`config.mk`:
```
export PLATFORM = asap7
export DESIGN_NAME = instruction_encoder
export DESIGN_NICKNAME = d
export VERILOG_FILES = /design/src/rtl/instruction_encoder.sv
export SDC_FILE = /design/constraint.sdc
export NUM_CORES = 1
export LEC_CHECK = 0
export BUFFER_PORTS_ARGS = -buffer_cell BUFx4_ASAP7_75t_R
export CAP_MARGIN = 30
export CORE_MARGIN = 1
export CORE_UTILIZATION = 47
export CORNER = TC
export CTS_BUF_LIST = BUFx4_ASAP7_75t_R
export DETAILED_ROUTE_END_ITERATION = 8
export PLACE_DENSITY = 0.78
export SLEW_MARGIN = 20
export SYNTH_ARGS = -nofsm -noshare
export SYNTH_HDL_FRONTEND = slang
export SYNTH_SLANG_ARGS = --single-unit
```
`constraint.sdc`:
```
# times in ps, capacitances in fF
create_clock -name clk -period 400 [get_ports clk]
set_input_delay 80 -clock clk [delete_from_list [all_inputs] [get_ports clk]]
set_output_delay 80 -clock clk [all_outputs]
set_load 2 [all_outputs]
```
`src/rtl/instruction_encoder.sv`:
```
// Packs decoded instruction fields into RV32 R-type/I-type words and streams them,
// tagged with sequential word addresses, through a 2-entry FIFO into instruction memory.
module instruction_encoder #(
    parameter int          WORD_SIZE  = 32,
    parameter int          ADDR_WIDTH = 10,
    parameter int unsigned BASE_ADDR  = 0
) (
    input  logic                  clk,
    input  logic                  reset,
    input  logic                  start,
    input  logic                  in_valid,
    output logic                  in_ready,
    input  logic                  in_use_imm,
    input  logic [4:0]            in_rd,
    input  logic [4:0]            in_rs1,
    input  logic [4:0]            in_rs2,
    input  logic [3:0]            in_alu_op,
    input  logic [WORD_SIZE-1:0]  in_immediate,
    output logic                  out_valid,
    input  logic                  out_ready,
    output logic [ADDR_WIDTH-1:0] out_addr,
    output logic [WORD_SIZE-1:0]  out_data,
    output logic                  busy,
    output logic                  error,
    output logic [ADDR_WIDTH-1:0] err_addr
);

    typedef enum logic [1:0] {
        IDLE,
        RUN,
        DONE
    } state_t;

    localparam logic [ADDR_WIDTH-1:0] BASE = ADDR_WIDTH'(BASE_ADDR);

    state_t                          state;
    state_t                          state_next;
    logic [ADDR_WIDTH-1:0]           counter;
    logic [ADDR_WIDTH+WORD_SIZE-1:0] fifo_mem [2];
    logic                            wr_ptr;
    logic                            rd_ptr;
    logic [1:0]                      fifo_count;

    logic                  arm;
    logic                  handshake;
    logic                  imm_ok;
    logic                  illegal;
    logic                  push;
    logic                  reject;
    logic                  pop;
    logic                  last_addr;
    logic [WORD_SIZE-1:0]  encoded;
    logic [WORD_SIZE-12:0] imm_hi;

    // An immediate fits in 12 bits only when bits [31:11] are a pure sign extension.
    assign imm_hi    = in_immediate[WORD_SIZE-1:11];
    assign imm_ok    = (&imm_hi) || (~|imm_hi);
    assign illegal   = in_use_imm && (!imm_ok || in_alu_op[3]);
    assign arm       = start && (state != RUN);
    assign handshake = in_valid && in_ready;
    assign push      = handshake && !illegal;
    assign reject    = handshake && illegal;
    assign pop       = out_valid && out_ready;
    assign last_addr = (counter == '1);

    assign in_ready  = (state == RUN) && (fifo_count < 2'd2);
    assign out_valid = (fifo_count != 2'd0);
    assign busy      = (state == RUN) || (fifo_count != 2'd0);
    assign {out_addr, out_data} = fifo_mem[rd_ptr];

    always_comb begin
        encoded = '0;
        if (in_use_imm) begin
            encoded = {in_immediate[11:0], in_rs1, in_alu_op[2:0], in_rd, 7'b0010011};
        end else begin
            encoded = {1'b0, in_alu_op[3], 5'b0, in_rs2, in_rs1, in_alu_op[2:0], in_rd, 7'b0110011};
        end
    end

    always_ff @(posedge clk or posedge reset) begin
        if (reset) begin
            state <= IDLE;
        end else begin
            state <= state_next;
        end
    end

    always_comb begin
        state_next = state;
        case (state)
            IDLE:    if (start) state_next = RUN;
            RUN:     if (push && last_addr) state_next = DONE;
            DONE:    if (start) state_next = RUN;
            default: state_next = IDLE;
        endcase
    end

    // The slot freed by a pop is only visible to in_ready on the following cycle.
    always_ff @(posedge clk or posedge reset) begin
        if (reset) begin
            fifo_mem[0] <= '0;
            fifo_mem[1] <= '0;
            wr_ptr      <= 1'b0;
            rd_ptr      <= 1'b0;
            fifo_count  <= 2'd0;
        end else begin
            if (push) begin
                fifo_mem[wr_ptr] <= {counter, encoded};
                wr_ptr           <= ~wr_ptr;
            end
            if (pop) begin
                rd_ptr <= ~rd_ptr;
            end
            case ({push, pop})
                2'b10:   fifo_count <= fifo_count + 2'd1;
                2'b01:   fifo_count <= fifo_count - 2'd1;
                default: fifo_count <= fifo_count;
            endcase
        end
    end

    // Rejected bundles leave the address untouched; only the first rejection is recorded.
    always_ff @(posedge clk or posedge reset) begin
        if (reset) begin
            counter  <= BASE;
            error    <= 1'b0;
            err_addr <= '0;
        end else if (arm) begin
            counter  <= BASE;
            error    <= 1'b0;
            err_addr <= '0;
        end else begin
            if (push) begin
                counter <= counter + ADDR_WIDTH'(1);
            end
            if (reject) begin
                error <= 1'b1;
                if (!error) begin
                    err_addr <= counter;
                end
            end
        end
    end

endmodule
```
; ---- After elaboration in Yosys (flattened, before gate mapping)
; Cells that the tools add are included.
[word_totals]
wordCells = 72
ff_bits = 111
output_inout_bits = 56
[classes]
eq_ne = 9
reduce_logical = 25
magnitude_cmp = 4
add_sub_neg = 3
n_bitwise = 4
muxes = 18
[op_table]
columns = cell, count
row1 = $mux 42, 4
row2 = $bwmux 84, 1
row3 = $mux 10, 5
row4 = $demux 42 s1, 1
row5 = $mux 32, 1
row6 = $reduce_and 21->1, 1
row7 = $reduce_or 21->1, 1
row8 = $add 10x1->10 const B, 1
row9 = $eq 10x10->1 const B, 1
row10 = $logic_and 1x1->1, 9
row11 = $ne 2x1->1 const B, 4
row12 = $pmux 2 s2, 2
row13 = $reduce_bool 2->1, 4
row14 = $eq 2x1->1 const B, 2
row15 = $eq 2x2->1 const B, 2
row16 = $ge 2x2->1 const B, 2
row17 = $mux 2, 2
row18 = $not 1->2, 2
row19 = $reduce_and 2->1, 2
row20 = $logic_not 1->1, 3
row21 = $logic_or 1x1->1, 3
row22 = $add 2x1->2 const B, 1
row23 = $logic_not 2->1, 1
row24 = $lt 2x1->1 const B, 1
row25 = other kinds (5), 7

; ---- Longest topological paths before layout
; Gate-level depths: netlist (run 1).
[depth]
ltp_word = 11
ltp_mapped = 7
mapped_depth_nobuf = 6

; ---- Worst setup path before layout (run 1)
; Ideal clock, no wire load.
[synth_path]
path_kind = in2reg
startpoint = input in_immediate[26]
endpoint = register fifo_mem[10] (netlist bit)
path_stages = 7
setup_time_ps = 18.8
arrival_ps = 346.0
setup_slack_ps = 35.2
required_time_ps = 381.2
n_path_buf = 1
path_cell_list = OR4x1 -> OR5x1 -> OR5x2 -> NAND3x2 -> AND2x4 -> BUFx6f -> OA21x2
[synth_between]
elab_chain_cells = 8
word_cells_on_any_way = 9
[synth_lines]
columns = element, line
row1 = "start, declared", 18  ; input logic [WORD_SIZE-1:0] in_immediate,
row2 = $reduce_or 21->1, 57  ; assign imm_ok = (&imm_hi) || (~|imm_hi);
row3 = $logic_not 1->1, 57
row4 = $logic_or 1x1->1 (*), 57
row5 = $logic_not 1->1 (*), 58  ; assign illegal = in_use_imm && (!imm_ok || in_alu_op[3]);
row6 = $logic_or 1x1->1 (*), 58
row7 = $logic_and 1x1->1 (*), 58
row8 = $logic_not 1->1 (*), 61  ; assign push = handshake && !illegal;
row9 = $logic_and 1x1->1 (*), 61
row10 = "end signal, assigned by index", 108  ; fifo_mem[wr_ptr] <= {counter, encoded};
row11 = "end, declared", 39  ; logic [ADDR_WIDTH+WORD_SIZE-1:0] fifo_mem [2];
; Mark *: on every way between the ends. The rest lies on a longest branch, timed or not.
; A chain may end at the register's enable or synchronous reset.

; ---- Worst setup path after layout (run 1)
[layout_path]
startpoint = register rd_ptr
endpoint = output out_data[31]
[layout_between]
elab_chain_cells = 4
[layout_lines]
columns = element, line
row1 = "start, declared", 41  ; logic rd_ptr;
row2 = "start signal, assigned", 112  ; rd_ptr <= ~rd_ptr;
row3 = $not 1->2 (implied by the code), 69  ; assign {out_addr, out_data} = fifo_mem[rd_ptr];
row4 = $mux 42 (implied by the code) (3 in series), 69
row5 = "end, declared", 22  ; output logic [WORD_SIZE-1:0] out_data,
; No other way between the ends. The select of a mux whose other input is x is not followed.

==> results.ini, run 1 <==
[run_status]
status = finished clean

[power]
finalPower_mw = 1.501
p_leak_nw = 72.76
ir_worst_vdd_uv = 3443
powerDensity_nw_per_um2 = 15430

[clocking]
holdBufCountCts = 0
clk_pin_slew_ps = 30
numCtsBuffers = 9
ctsRootBufferMaster = BUFx4
clock-sinks = 101
clock_latency_ps = 66
tritoncts = done
clock_path_buffers = 2
htreeDepth = 3

[routing]
drc_errors = 0
routed_wl_um = 1624
dr.pass1.iters = 4
drt-initial-drc-count = 134
avgRoutedWirePerCell_um = 1.904
ant_nets = 0
via_per_inst = 6.526
vias = 5567

[timing]
setup_viol = 0
clock.fmax_mhz = 2553
worst_hold_slack_ps = 39.40
min_period_ps = 391.7
hold_viol = 0
post-route-period-util_pct = 97.92
tightest_slew_ps = 155.0
slew_headroom_pct = 51.56
timing.setup.tns_ps = 0
finClkSkew_ps = 4.151
finalMaxSlewViolations = 0
rsz0062_at_grt = false

[global_route]
grt_util_all_layers_pct = 9.002
grt_max_degree = 74
first_global_vias = 5315
grt_pass1_wl_um = 2621
overflow = 0

[floorplan]
rows = 47
die_x_um = 14.93
core_sq_um = 163.1
die_y_um = 14.93
dieArea_sq_um = 222.8
ioPinCount = 113
initial_core_util_pct = 48.17

[setup_path]
path_class = flip-flop to output port
cp_num_buf_inv = 2
reg2regPathDepth = 7
timing.rr.end = fifo_mem[52]
start_kind = flip-flop
ff2ff_setup_slack_ps = 40
critPathArrivalTime_ps = 312
cp_max_fo = 73
worstPathCellList = BUFx6f -> NAND2x1 -> OA21x2 -> BUFx4
slowest_stage = DFFASRHQNx1
crit_required_ps = 320
r2r-start = fifo_count[1]
endpoint_kind = output port
critical_path.top_delay_family = flip-flops
cp_slowest_stage_delay_ps = 76

[worst_hold_path]
hold_depth = 2
hp-class = input port to flip-flop
hold_start = in_rs1[4]
holdPathEnd = fifo_mem[61]

[cells_and_area]
nets = 811
layout-drive-gt1-share_pct = 42.03
syn_to_final_growth_pct = 23.83
diodes = 0
final_common_cell = BUFx4
final_cell_mix = BUFx4 (118), OA21x2 (102), DFFASRHQNx1 (101), TIEHIx1 (101), NAND2x1 (70)

[synth]
synth_top_area_share_pct = 48.74
synthArstFlopShare_pct = 100.0
synth_cell_types = 33
syn-cell-area_sq_um = 78.56
seq_area_frac_synth_pct = 48.74
synth_flop_cell = DFFASRHQNx1
ys_top_cells_by_area = DFFASRHQNx1 (49%), OA21x2 (13%), NAND2x1 (8.0%)
yosys_warnings = 1
syn-instance-count = 552
avgSynthCellArea_sq_um = 0.1423
synth-seq-cells = 101
yosys.area.top_type = DFFASRHQNx1

[place]
dp_hpwl_um = 1191
place.gp.congestion = 0.5676
port-buffer-count = 109

[run]
drv_cap = 0

through the flow:
stage                     area [sq um]  std cells  util [%]  worst slack, ps
after floorplan                  83.02        654         -            35.24
after CTS                        97.16        853     59.57            21.12
after detailed placement         95.73        837     58.70            1.474
final                            97.28        853     59.65            8.337
after global placement           95.73        837     58.70            4.575
after global routing             97.28        853     59.65            1.183
cells by family after synthesis:
family / count (synthesis) / share of synthesized area [%]
flip-flops: 101 / 48.74
other: 2 / 0.1114
AO/OA/AOI/OAI: 173 / 22.85
AND/OR/NAND/NOR: 168 / 19.71
buffers and inverters: 104 / 7.777
XOR/XNOR: 4 / 0.8166
cells in the mapped netlist, drive strengths merged (6+ instances only):
cell       instances
AND2              28
AND3              12
AO21              40
AOI21             11
BUF               38
DFFASRHQN        101
INV               66
NAND2             72
OA21             102
OAI21             11
OR2               27
OR3                6
OR4                7
layout make-up:
| type | instances | area, sq um |
|---|---|---|
| clock buffer | 9 | 0.9185 |
| clock inverter | 7 | 0.5103 |
| fill | 890 | 65.81 |
| inverter | 66 | 2.916 |
| multi-input combinational | 345 | 34.19 |
| sequential | 101 | 38.29 |
| tap | 94 | 2.741 |
| tie | 104 | 4.549 |
| timing repair buffer | 127 | 13.17 |
power by group:
group / switching (mW) / leakage [nW] / internal, mW
sequential: 0.0852 / 18.2 / 0.481
combinational: 0.341 / 52.9 / 0.446
clock: 0.101 / 1.61 / 0.0474
sequential cells by signal, summed over array words and instances (netlist names):
name and cells:
state 2, fifo_mem 74, counter 10, fifo_count 2, err_addr 10, rd_ptr 1
wr_ptr 1, error 1
metal layers:
layer  track usage, %  share of wire (%)  routed length [um]
M5              3.068                3.9                  63
M3              17.82                 49                 803
M2              20.97                 38                 616
M6                  0                  0                   0
M4              2.264                8.7                 141
M7                  0                  0                   0
timing repair:
action / CTS / global route
setup buffers: 0 / 0
setup endpoints to repair: 0 / 14
gates resized for setup: 0 / 2
how the worst max path moves through the flow:
stage | from | endpoint | slack, ps | depth (start not counted)
final | rd_ptr | out_data[31] | 8 | 4
after global routing | rd_ptr | out_data[31] | 1 | 4
after CTS | rd_ptr | out_addr[8] | 21 | 4
after detailed placement | in_immediate[26] | fifo_mem[50] | 1 | 8
after global placement | in_immediate[26] | fifo_mem[32] | 5 | 8
after floorplan | in_immediate[26] | fifo_mem[10] | 35 | 7
Power figures use the tool's default switching activity.
==> run 2: changes to the inputs <==
--- a/config.mk
+++ b/config.mk
@@ -10,7 +10,7 @@
 export CORE_MARGIN = 1
 export CORE_UTILIZATION = 47
 export CORNER = TC
-export CTS_BUF_LIST = BUFx4_ASAP7_75t_R
+export CTS_BUF_LIST = BUFx4_ASAP7_75t_R BUFx8_ASAP7_75t_R
 export DETAILED_ROUTE_END_ITERATION = 8
 export PLACE_DENSITY = 0.78
 export SLEW_MARGIN = 20
==> run 2 against run 1 <==
Cell count did not move. Critical path depth stayed put. Setup slack better by 5.9 ps. Sequential power is essentially flat. Maximum frequency grew 1.5%. Final area grew 0.12%. Combinational power about the same. Highest routed layer unchanged. Via count up 0.14%.
==> results.ini, run 2 (synthesis gave the netlist of run 1 again) <==
[timing]
worst_slack_ps = 14.23  ; was 8.337 ps
clock.fmax_mhz = 2592  ; was 2553 MHz
rsz0062_at_grt = false  ; unchanged
slew_headroom_pct = 53.03  ; was 51.56%
timing.setup.tns_ps = 0  ; unchanged
setup_viol = 0  ; unchanged
tightest_slew_ps = 150.3  ; was 155.0 ps
hold_viol = 0  ; unchanged
finClkSkew_ps = 4.118  ; was 4.151 ps
post-route-period-util_pct = 96.44  ; was 97.92%
finalMaxSlewViolations = 0  ; unchanged
min_period_ps = 385.8  ; was 391.7 ps

[cells_and_area]
syn_to_final_growth_pct = 23.98  ; was 23.83%
diodes = 0  ; unchanged
reg.largest.list = fifo_mem (74), counter (10), err_addr (10)  ; unchanged
num-fill-cells = 887  ; was 890
final_cell_mix = BUFx4 (118), OA21x2 (102), DFFASRHQNx1 (101), TIEHIx1 (101), NAND2x1 (70)  ; unchanged
regMostFlops = fifo_mem  ; unchanged
largest_reg_flops = 74  ; unchanged
nets = 811  ; unchanged
layout-drive-gt1-share_pct = 42.03  ; unchanged
final_common_cell = BUFx4  ; unchanged
final_area_sq_um = 97.39  ; was 97.28 sq um

[place]
dp_hpwl_um = 1191  ; unchanged
placed_area_sq_um = 95.73  ; unchanged
place.gp.congestion = 0.5676  ; unchanged
place_ws_ps = 1.474  ; unchanged
port-buffer-count = 109  ; unchanged

[setup_path]
cp_max_fo = 73  ; unchanged
path_class = flip-flop to output port  ; unchanged
endpoint_kind = output port  ; unchanged
critPathArrivalTime_ps = 306  ; was 312 ps
crit_required_ps = 320  ; about the same
start_kind = flip-flop  ; unchanged

[power]
powerDensity_nw_per_um2 = 15480  ; was 15430 nW/um^2
p_comb_share_pct = 52.2  ; was 52.4%
intPower_uw = 981.5  ; was 973.9 uW
pwr-share-seq_pct = 37.5  ; was 37.7%
p_clk_share_pct = 10.3  ; was 9.9%
p_leak_nw = 72.95  ; was 72.76 nW
p_sw_uw = 526.6  ; was 527.4 uW
ir_worst_vdd_uv = 3388  ; was 3443 uV
switching_share_pct = 34.92  ; was 35.13%

[global_route]
grt_util_all_layers_pct = 8.993  ; was 9.002%
overflow = 0  ; unchanged
first_global_vias = 5324  ; was 5315
grt_max_degree = 74  ; unchanged
grt_pass1_wl_um = 2619  ; was 2621 um

[clocking]
clock_latency_ps = 67  ; was 66 ps
ctsRootBufferMaster = BUFx4  ; unchanged
holdBufCountCts = 0  ; unchanged
clk_pin_slew_ps = 30  ; about the same
ctsResizeCount = 0  ; unchanged
clock-sinks = 101  ; unchanged
clock_path_buffers = 2  ; unchanged
numCtsBuffers = 9  ; unchanged
postCtsSetupRepairBufs = 0  ; unchanged
tritoncts = done  ; unchanged
htreeDepth = 3  ; unchanged

[routing]
drc_errors = 0  ; unchanged
routed_wl_um = 1623  ; was 1624 um
dr.pass1.iters = 4  ; unchanged
ant_nets = 0  ; unchanged
avgRoutedWirePerCell_um = 1.903  ; was 1.904 um
drt-initial-drc-count = 133  ; was 134
via_per_inst = 6.536  ; was 6.526
vias = 5575  ; was 5567

[run]
drv_cap = 0  ; unchanged

[run_status]
status = finished clean  ; unchanged

[floorplan]
core_sq_um = 163.1  ; unchanged
ioPinCount = 113  ; unchanged
initial_core_util_pct = 48.17  ; unchanged
dieArea_sq_um = 222.8  ; unchanged
die_y_um = 14.93  ; unchanged
die_x_um = 14.93  ; unchanged
rows = 47  ; unchanged

[worst_hold_path]
hp-class = input port to flip-flop  ; unchanged

-- run 2: cell types whose count changed in the layout (fill, tap and decap cells not counted), sizes merged --
cell / delta
BUF: +1
INV: -1
-- run 2: cell type report --
| type | instances | area, sq um | area share [%] |
|---|---|---|---|
| Timing Repair Buffer | 127 | 13.17 | 13.52 |
| Tie cell | 104 | 4.549 | 4.671 |
| Clock buffer | 10 | 1.094 | 1.123 |
| Multi-Input combinational cell | 345 | 34.19 | 35.10 |
| Inverter | 66 | 2.916 | 2.994 |
| Sequential cell | 101 | 38.29 | 39.31 |
| Tap cell | 94 | 2.741 | 2.814 |
| Clock inverter | 6 | 0.4520 | 0.4641 |
-- run 2: per-stage QoR --
| stage | hold WS [ps] | cells | util (%) | total power, mW |
|---|---|---|---|---|
| CTS | 37.30 | 853 | 59.65 | 1.513 |
| detailed placement | 57.79 | 837 | 58.70 | 1.362 |
| finish | 39.48 | 853 | 59.72 | 1.508 |
| global route | 34.25 | 853 | 59.72 | 1.564 |
| floorplan | 53.90 | 654 | - | 1.139 |
| global placement | 55.68 | 837 | 58.70 | 1.350 |
-- run 2: final timing paths --
kind / from / end / slack [ps] / cells after the start
worst max-delay path: rd_ptr / out_addr[2] / 14 / 4
worst min-delay path: in_rs1[4] / fifo_mem[61] / 39 / 2
worst max register to register: fifo_count[1] / fifo_mem[50] / 41 / 7
worst min register to register: fifo_mem[46] / fifo_mem[46] / 58 / 1
max in group asynchronous: reset / counter[9] / 243 / 3
min in group asynchronous: reset / fifo_mem[55] / 40 / 2
-- run 2: power groups by stage --
stage,clock [mW],sequential (mW),combinational [mW]
4_1_cts,0.158,0.566,0.789
3_3_place_gp,0,0.573,0.777
3_5_place_dp,0,0.576,0.786
2_1_floorplan,0,0.560,0.579
6_report,0.155,0.566,0.787
5_1_grt,0.166,0.574,0.824
-- run 2: critical path, cell delays in order (launching register included) --
cell and delay [ps]:
DFFASRHQNx1 76, BUFx6f 47, NAND2x1 35, OA21x2 27, BUFx4 26
-- run 2: routing by layer --
metal / track usage, % / up-vias / wire, um
M7: 0 / - / 0
M6: 0 / 0 / 0
M5: 3.068 / 0 / 62
M4: 2.264 / 70 / 145
M3: 17.79 / 341 / 805
M2: 20.95 / 3070 / 609
M1: - / 2094 / -
==> run 3: changes to the inputs <==
--- a/config.mk
+++ b/config.mk
@@ -12,7 +12,7 @@
 export CORNER = TC
 export CTS_BUF_LIST = BUFx4_ASAP7_75t_R BUFx8_ASAP7_75t_R
 export DETAILED_ROUTE_END_ITERATION = 8
-export PLACE_DENSITY = 0.78
+export PLACE_DENSITY_LB_ADDON = 0.12
 export SLEW_MARGIN = 20
 export SYNTH_ARGS = -nofsm -noshare
 export SYNTH_HDL_FRONTEND = slang
==> run 3 against run 2 <==
Total power fell by 0.52%. Sequential power barely moved. Largest power group unchanged. Setup slack improved by 1.0 ps. Global-route usage fell by 0.085 points.
==> results.ini, run 3 (synthesis gave the netlist of run 1 again) <==
[routing]
via_per_inst = 6.548  ; was 6.536
drt-initial-drc-count = 66  ; was 133
dr_wl_m3_um = 802  ; was 805 um
dr_wl_m4_um = 133  ; was 145 um
routed_wl_um = 1591  ; was 1623 um
dr.pass1.iters = 3  ; was 4
avgRoutedWirePerCell_um = 1.859  ; was 1.903 um
vias = 5605  ; was 5575
highest_layer = M5  ; unchanged
wl_m2_um = 597  ; was 609 um
drc_errors = 0  ; unchanged
ant_nets = 0  ; unchanged

[floorplan]
ioPinCount = 113  ; unchanged
core_sq_um = 163.1  ; unchanged
rows = 47  ; unchanged
die_x_um = 14.93  ; unchanged
initial_core_util_pct = 48.17  ; unchanged
dieArea_sq_um = 222.8  ; unchanged
die_y_um = 14.93  ; unchanged

[place]
dp_hpwl_um = 1168  ; was 1191 um
port-buffer-count = 109  ; unchanged
dp.cells = 841  ; was 837
place.gp.congestion = 0.5354  ; was 0.5676
place_ws_ps = -0.2710  ; was 1.474 ps

[clocking]
holdBufCountCts = 0  ; unchanged
clock-sinks = 101  ; unchanged
htreeDepth = 3  ; unchanged
ctsResizeCount = 0  ; unchanged
clock_latency_ps = 67  ; about the same
numCtsBuffers = 9  ; unchanged
clock_path_buffers = 2  ; unchanged
postCtsSetupRepairBufs = 0  ; unchanged
ctsRootBufferMaster = BUFx4  ; unchanged
clk_pin_slew_ps = 30  ; about the same
tritoncts = done  ; unchanged

[cells_and_area]
syn_to_final_growth_pct = 24.33  ; was 23.98%
final_cell_mix = BUFx4 (119), OA21x2 (102), DFFASRHQNx1 (101), TIEHIx1 (101), NAND2x1 (72)  ; was BUFx4 (118), OA21x2 (102), DFFASRHQNx1 (101), TIEHIx1 (101), NAND2x1 (70)
layout-drive-gt1-share_pct = 41.99  ; was 42.03%
final_core_util_pct = 59.89  ; was 59.72%
diodes = 0  ; unchanged
largest_reg_flops = 74  ; unchanged
final_cells = 856  ; was 853
nets = 815  ; was 811
reg.largest.list = fifo_mem (74), counter (10), err_addr (10)  ; unchanged
regMostFlops = fifo_mem  ; unchanged
final_common_cell = BUFx4  ; unchanged

[timing]
rsz0062_at_grt = false  ; unchanged
finalMaxSlewViolations = 0  ; unchanged
setup_viol = 0  ; unchanged
tightest_slew_ps = 158.2  ; was 150.3 ps
post-route-period-util_pct = 96.18  ; was 96.44%
slew_headroom_pct = 50.55  ; was 53.03%
clock.fmax_mhz = 2599  ; was 2592 MHz
min_period_ps = 384.7  ; was 385.8 ps
finClkSkew_ps = 5.715  ; was 4.118 ps
worst_slack_ps = 15.27  ; was 14.23 ps
hold_viol = 0  ; unchanged

[power]
powerDensity_nw_per_um2 = 15360  ; was 15480 nW/um^2
ir_worst_vdd_uv = 4457  ; was 3388 uV
p_leak_nw = 73.76  ; was 72.95 nW
finalPower_mw = 1.500  ; was 1.508 mW

[setup_path]
endpoint_kind = output port  ; unchanged
crit_required_ps = 320  ; about the same
cp_max_fo = 64  ; was 73
path_class = flip-flop to output port  ; unchanged
critPathArrivalTime_ps = 305  ; was 306 ps
start_kind = flip-flop  ; unchanged

[global_route]
first_global_vias = 5421  ; was 5324
grt_util_all_layers_pct = 8.908  ; was 8.993%
grt_pass1_wl_um = 2609  ; was 2619 um
overflow = 0  ; unchanged
grt_max_degree = 65  ; was 74

[worst_hold_path]
hp-class = input port to flip-flop  ; unchanged

[run]
drv_cap = 0  ; unchanged

[run_status]
status = finished clean  ; unchanged

-- run 3: cell types whose count changed in the layout (fill, tap and decap cells not counted), sizes merged --
cell and delta:
BUF +4, INV -1
-- run 3: path summary, 6_finish.rpt --
| kind | slack (ps) | cells past startpoint | end | start |
|---|---|---|---|---|
| max | 15 | 4 | out_data[31] | rd_ptr |
| min | 39 | 2 | fifo_mem[49] | in_rd[0] |
| max reg2reg | 35 | 6 | fifo_mem[24] | fifo_count[1] |
| max in group asynchronous | 234 | 3 | fifo_mem[5] | reset |
| min in group asynchronous | 45 | 2 | fifo_mem[52] | reset |
| min reg2reg | 56 | 1 | fifo_mem[4] | fifo_mem[4] |
-- run 3: stage by stage --
| step | hold WS, ps | TNS [ps] | instance area [sq um] |
|---|---|---|---|
| finish | 39.17 | 0 | 97.67 |
| global placement | 55.99 | 0 | 96.32 |
| global route | 34.37 | 0 | 97.67 |
| floorplan | 53.90 | 0 | 83.02 |
| detailed placement | 56.26 | -0.2710 | 96.32 |
| CTS | 38.42 | 0 | 97.67 |
-- run 3: power by group --
group	total (mW)	switching (mW)	internal, mW
Clock	0.146	0.0963	0.0494
Sequential	0.564	0.0830	0.481
Combinational	0.791	0.341	0.450
-- run 3: critical path: stages, from the launching register on --
cell and delay, ps:
DFFASRHQNx1 69, BUFx6f 41, NAND2x1 38, OA21x2 27
BUFx4 26
-- run 3: metal layers --
metal  global-route usage (%)  vias to the layer above
M1                          -                     2101
M2                      19.39                     3123
M3                      18.35                      309
M4                      3.019                       72
M5                      2.776                        0
M6                          0                        0
M7                          0                        -
-- run 3: cell type report --
type | instances | area [sq um]
clock buffers | 10 | 1.021
clock inverters | 5 | 0.3353
fillers | 910 | 65.42
inverters | 66 | 2.916
multi-input cells | 345 | 34.07
flip-flops and latches | 101 | 38.29
well taps | 94 | 2.741
tie cells | 104 | 4.549
repair buffers | 131 | 13.75
